$ cat src/rtl/mul_issue_ctrl.sv
// Queues operand pairs for a 32-cycle sequential multiplier, issuing only on phase 0 and
// capturing the product one window later into a result FIFO. MUL_ISSUE_TAG_EN adds a 4-bit tag.
module mul_issue_ctrl #(
  parameter int DEPTH  = 4,
  parameter int RDEPTH = 2
) (
  input  logic        clk,
  input  logic        rst,
  input  logic        in_valid,
  output logic        in_ready,
  input  logic [31:0] in_a,
  input  logic [31:0] in_b,
`ifdef MUL_ISSUE_TAG_EN
  input  logic [3:0]  in_tag,
  output logic [3:0]  out_tag,
`endif
  output logic [31:0] mul_a,
  output logic [31:0] mul_b,
  input  logic [63:0] mul_c,
  output logic        out_valid,
  input  logic        out_ready,
  output logic [63:0] out_c
);

  localparam int AW = $clog2(DEPTH);
  localparam int RW = $clog2(RDEPTH);

  logic [4:0]    r_phase;
  logic [31:0]   r_a_mem [DEPTH];
  logic [31:0]   r_b_mem [DEPTH];
  logic [AW-1:0] r_op_wr, r_op_rd;
  logic [AW:0]   r_op_cnt;
  logic [63:0]   r_c_mem [RDEPTH];
  logic [RW-1:0] r_res_wr, r_res_rd;
  logic [RW:0]   r_res_cnt;
  logic          r_inflight;
  logic [31:0]   r_mul_a, r_mul_b;

  logic          w_phase0, w_push, w_issue, w_capture, w_pop;
  logic [RW:0]   w_occupied;

  assign w_phase0  = (r_phase == 5'd0);
  assign in_ready  = (r_op_cnt < (AW+1)'(DEPTH));
  assign out_valid = (r_res_cnt != '0);
  assign w_push    = in_valid && in_ready;
  assign w_pop     = out_valid && out_ready;
  // At most one op is in the multiplier per window, so the inflight flag is the reservation count.
  assign w_occupied = r_res_cnt + {{RW{1'b0}}, r_inflight};
  assign w_issue   = w_phase0 && (r_op_cnt != '0) && (w_occupied < (RW+1)'(RDEPTH));
  assign w_capture = w_phase0 && r_inflight;

  assign mul_a = w_phase0 ? (w_issue ? r_a_mem[r_op_rd] : 32'd0) : r_mul_a;
  assign mul_b = w_phase0 ? (w_issue ? r_b_mem[r_op_rd] : 32'd0) : r_mul_b;
  assign out_c = out_valid ? r_c_mem[r_res_rd] : 64'd0;

  always_ff @(posedge clk or negedge rst) begin
    if (!rst) begin
      r_phase    <= 5'd0;
      r_inflight <= 1'b0;
      r_mul_a    <= 32'd0;
      r_mul_b    <= 32'd0;
    end else begin
      r_phase <= r_phase + 5'd1;
      if (w_phase0) begin
        r_mul_a    <= mul_a;
        r_mul_b    <= mul_b;
        r_inflight <= w_issue;
      end
    end
  end

  always_ff @(posedge clk or negedge rst) begin
    if (!rst) begin
      r_op_wr  <= '0;
      r_op_rd  <= '0;
      r_op_cnt <= '0;
    end else begin
      if (w_push)  r_op_wr <= r_op_wr + 1'b1;
      if (w_issue) r_op_rd <= r_op_rd + 1'b1;
      if (w_push && !w_issue)      r_op_cnt <= r_op_cnt + 1'b1;
      else if (!w_push && w_issue) r_op_cnt <= r_op_cnt - 1'b1;
    end
  end

  always_ff @(posedge clk or negedge rst) begin
    if (!rst) begin
      r_res_wr  <= '0;
      r_res_rd  <= '0;
      r_res_cnt <= '0;
    end else begin
      if (w_capture) r_res_wr <= r_res_wr + 1'b1;
      if (w_pop)     r_res_rd <= r_res_rd + 1'b1;
      if (w_capture && !w_pop)      r_res_cnt <= r_res_cnt + 1'b1;
      else if (!w_capture && w_pop) r_res_cnt <= r_res_cnt - 1'b1;
    end
  end

  always_ff @(posedge clk) begin
    if (w_push) begin
      r_a_mem[r_op_wr] <= in_a;
      r_b_mem[r_op_wr] <= in_b;
    end
    if (w_capture) r_c_mem[r_res_wr] <= mul_c;
  end

`ifdef MUL_ISSUE_TAG_EN
  logic [3:0] r_t_mem  [DEPTH];
  logic [3:0] r_rt_mem [RDEPTH];
  logic [3:0] r_slot_tag;

  always_ff @(posedge clk or negedge rst) begin
    if (!rst)         r_slot_tag <= 4'd0;
    else if (w_issue) r_slot_tag <= r_t_mem[r_op_rd];
  end

  // The slot tag is read here before the same-cycle issue overwrites it.
  always_ff @(posedge clk) begin
    if (w_push)    r_t_mem[r_op_wr]   <= in_tag;
    if (w_capture) r_rt_mem[r_res_wr] <= r_slot_tag;
  end

  assign out_tag = out_valid ? r_rt_mem[r_res_rd] : 4'd0;
`endif

endmodule

$ cat config.mk
export PLATFORM = asap7
export DESIGN_NAME = mul_issue_ctrl
export DESIGN_NICKNAME = d
export VERILOG_FILES = /design/src/rtl/mul_issue_ctrl.sv
export SDC_FILE = /design/constraint.sdc
export NUM_CORES = 1
export LEC_CHECK = 0
export BUFFER_PORTS_ARGS = -buffer_cell BUFx3_ASAP7_75t_R
export CORE_ASPECT_RATIO = 2
export CORE_MARGIN = 1
export CORE_UTILIZATION = 40
export CORNER = BC
export DETAILED_ROUTE_END_ITERATION = 10
export SETUP_SLACK_MARGIN = 5.0
export SLEW_MARGIN = 25
export SYNTH_ARGS = -nofsm -noshare
export SYNTH_HDL_FRONTEND = slang
export SYNTH_SLANG_ARGS = --single-unit
export TNS_END_PERCENT = 10
$ cat constraint.sdc
# times in ps, capacitances in fF
create_clock -name clk -period 755 [get_ports clk]
set_input_delay 75.5 -clock clk [delete_from_list [all_inputs] [get_ports clk]]
set_output_delay 75.5 -clock clk [all_outputs]
set_load 5 [all_outputs]
==> impl_metrics.sql <==
INSERT INTO impl_metrics (metric_group, metric, value, unit) VALUES
('sta', 'final-setup-viol-count', '0', ''),
('synthesis', 'ys_types', '32', ''),
('synthesis', 'syn_area', '307', 'um2'),
('grt', 'grt_max_degree', '137', ''),
('floorplan', 'coreArea', '760', 'um2'),
('cts', 'cts_tree', 'built', ''),
('cts', 'cts.repair.resized', '0', ''),
('floorplan', 'io_pins', '262', ''),
('final_layout', 'drive_above_1_share', '32.5', '%'),
('synthesis', 'ys.warnings.count', '1', ''),
('cts', 'setup_bufs_post_cts', '0', ''),
('routing', 'dr_total_vias', '19800', ''),
('routing', 'number_of_design_rule_violations_left_by_the_first_detailed_router_iteration', '407', ''),
('cts', 'cts_hold_repair.buffers', '0', ''),
('final_layout', 'finalNetCount', '2649', ''),
('worst_setup_path', 'end_kind', 'output port', ''),
('routing', 'avgRoutedWirePerCell', '2.26', 'um'),
('power_and_ir_drop', 'power.static_leakage', '226', 'nW'),
('flow_run', 'number_of_maximum_capacitance_violations', '0', ''),
('place', 'gp_congestion', '0.540', ''),
('status', 'status', 'complete, no violations', ''),
('routing', 'drt_first_pass_iters', '4', ''),
('cts', 'cts.sink_count', '465', ''),
('sta', 'fmax', '2.32', 'GHz'),
('place', 'portBuffers', '261', ''),
('sta', 'final.setup.tns', '0', 'ps'),
('worst_setup_path', 'cpMaxStageDelayCell', 'OA21x2_ASAP7_75t_R', ''),
('floorplan', 'initial_utilization', '40.4', '%'),
('sta', 'worst_hold_slack', '5.99', 'ps'),
('worst_setup_path', 'crit_arrival', '356', 'ps'),
('cts', 'cts_buffer_depth', '3', ''),
('power_and_ir_drop', 'power_density', '5510', 'nW/um2'),
('cts', 'clkSlewWorstSetupHoldPaths', '16', 'ps'),
('hold_path', 'tightest_hold_check_type', 'input pin to asynchronous set/reset pin', ''),
('routing', 'route.detailed.vias_per_inst', '7.02', ''),
('final_layout', 'syn_to_final_growth', '9.73', '%'),
('floorplan', 'fp-row-count', '144', ''),
('cts', 'tritoncts.num_buffers', '23', ''),
('worst_setup_path', 'critical-path-top-cell-by-count', 'OA21x2_ASAP7_75t_R', ''),
('grt', 'first_global_vias', '18500', ''),
('sta', 'worst_pin_slew', '255', 'ps'),
('sta', 'period_share', '57.2', '%'),
('final_layout', 'antenna_cells', '0', ''),
('grt', 'grt_pass1_wl', '9810', 'um'),
('grt', 'grt_overflow_total', '0', ''),
('sta', 'report.final.hold_viol_count', '0', ''),
('power_and_ir_drop', 'vdd_ir_drop_max', '2310', 'uV'),
('sta', 'worst_slew_margin_rel', '20.4', '%'),
('worst_setup_path', 'cp_data_required_time', '680', 'ps'),
('cts', 'htree_num_levels', '1', ''),
('synthesis', 'yosys_register_bits', '465', ''),
('synthesis', 'synthesis.area_per_instance', '0.133', 'um2'),
('power_and_ir_drop', 'report.power.total', '1.85', 'mW'),
('worst_setup_path', 'path_max_fanout', '64', ''),
('synthesis', 'synthCells', '2309', ''),
('sta', 'timing_max_transition_violations_final', '0', ''),
('cts', 'worstSkewPairLatency', '76', 'ps'),
('floorplan', 'die_height', '41.2', 'um'),
('worst_setup_path', 'type_of_the_worst_setup_path', 'flip-flop to output port', ''),
('sta', 'timing.final.crit_period', '432', 'ps'),
('final_layout', 'final_core_utilization', '44.3', '%'),
('worst_setup_path', 'crit_path_cell_trace', 'OA21x2 > OA21x2 > OA211x2 > AO21x1 > BUFx3', ''),
('synthesis', 'netlist.top_cell.by_area', 'DFFHQNx1_ASAP7_75t_R', ''),
('worst_setup_path', 'max_stage_delay', '74', 'ps'),
('grt', 'groute.usage.overall', '8.42', '%'),
('routing', 'drt-total-wl', '6360', 'um'),
('worst_setup_path', 'startpoint_type', 'flip-flop', ''),
('synthesis', 'post_synth_main_area_contributors', 'DFFHQNx1_ASAP7_75t_R (37%), DFFASRHQNx1_ASAP7_75t_R (10%), OA211x2_ASAP7_75t_R (9.8%)', ''),
('floorplan', 'die_w', '21.6', 'um'),
('synthesis', 'seq_area_frac_synth', '46.5', '%'),
('final_layout', 'mostFrequentLayoutCell', 'DFFHQNx1_ASAP7_75t_R', ''),
('place', 'post-dp-hpwl', '3900', 'um'),
('sta', 'rsz_0062_raised_after_global_routing', 'false', ''),
('sta', 'skew', '8.00', 'ps'),
('final_layout', 'layout.filler_cells', '3625', ''),
('final_layout', 'mostFrequentLayoutCells', 'DFFHQNx1_ASAP7_75t_R (384), NAND2x1_ASAP7_75t_R (323), AO21x1_ASAP7_75t_R (298), BUFx3_ASAP7_75t_R (270), INVx1_ASAP7_75t_R (268)', ''),
('floorplan', 'overall_die_area', '888', 'um2'),
('cts', 'root_buffer', 'BUFx8_ASAP7_75t_R', ''),
('routing', 'drcViolationCount', '0', ''),
('routing', 'ant_nets', '0', ''),
('synthesis', 'netlist.area_leader.share', '36.5', '%');
==> critical path, delay by kind of cell (launching register included) <==
family | cells | cell delay, ps
compound gates | 4 | 187
buf+inv | 1 | 18
flops | 1 | 65
==> sequential cells by signal, indices dropped and copies added (netlist names) <==
signal,flops
r_op_wr,2
r_mul_b,32
r_op_rd,2
r_res_rd,1
r_a_mem,128
r_b_mem,128
r_c_mem,128
r_mul_a,32
r_phase,5
r_res_wr,1
r_inflight,1
r_res_cnt,2
r_op_cnt,3
==> final timing paths <==
kind,from,to,slack (ps),cells after the start
worst min-delay path,rst,r_mul_a[5],6,1
worst min register to register,r_b_mem[3][4],r_b_mem[3][4],45,2
max in group asynchronous,rst,r_mul_b[5],648,3
worst max register to register,r_phase[1],r_c_mem[0][7],363,5
worst max-delay path,r_res_cnt[1],mul_b[28],323,5
min in group clk,mul_c[1],r_c_mem[1][1],12,2
==> per-layer routing <==
layer / track usage [%] / wire length (um) / vias to the layer above
M3: 17.6 / 3080 / 908
M4: 2.21 / 611 / 98
M7: 0 / 0 / -
M6: 0 / 0 / 0
M2: 19.6 / 2530 / 10900
M1: - / - / 7891
M5: 1.63 / 146 / 2
==> cells in the mapped netlist, drive strengths merged <==
cell,number
AND2,5
AND3,3
AND4,4
AND5,1
AO21,384
AOI21,2
BUF,177
DFFASRHQN,81
DFFHQN,384
FA,1
INV,267
NAND2,325
NAND3,1
NOR2,255
NOR3,2
OA21,132
OA211,259
OAI21,4
OR2,2
OR3,7
OR4,1
TIEHI,1
XNOR2,5
XOR2,6
==> layout make-up <==
type                    instances  area (um2)  share of cell area [%]
well taps                     288        8.40                    2.50
flip-flops and latches        465         143                    42.4
clock buffers                  33        8.59                    2.55
inverters                     267        11.7                    3.47
clock inverters                 8       0.846                   0.251
multi-input cells            1399         135                    40.2
tie cells                      81        3.54                    1.05
repair buffers                279        25.6                    7.62
==> power breakdown <==
part / leakage (nW) / switching (mW) / internal [mW]
Clock: 8.88 / 0.325 / 0.323
Combinational: 154 / 0.107 / 0.118
Sequential: 63.5 / 0.0361 / 0.945
Total: 226 / 0.468 / 1.39
==> stage by stage <==
| stage | cells | setup WS, ps | area (um2) |
|---|---|---|---|
| after floorplan | 2389 | 489 | 310 |
| after global placement | 2775 | 369 | 326 |
| after detailed placement | 2777 | 365 | 326 |
| after CTS | 2818 | 320 | 336 |
| after global routing | 2820 | 306 | 337 |
| final | 2820 | 323 | 337 |
==> cell families (layout without fill, tap and decap cells) <==
kind of cell    Yosys count  count (layout)  share of synthesized area (%)
xor+xnor                 11              11                          0.580
other cells               1              81                         0.0143
compound gates          781             781                           25.8
flops                   465             465                           46.5
fa+ha+maj                 1               1                         0.0665
buf+inv                 444             587                           9.53
simple gates            606             606                           17.5
(Power assumes the default switching activity.)
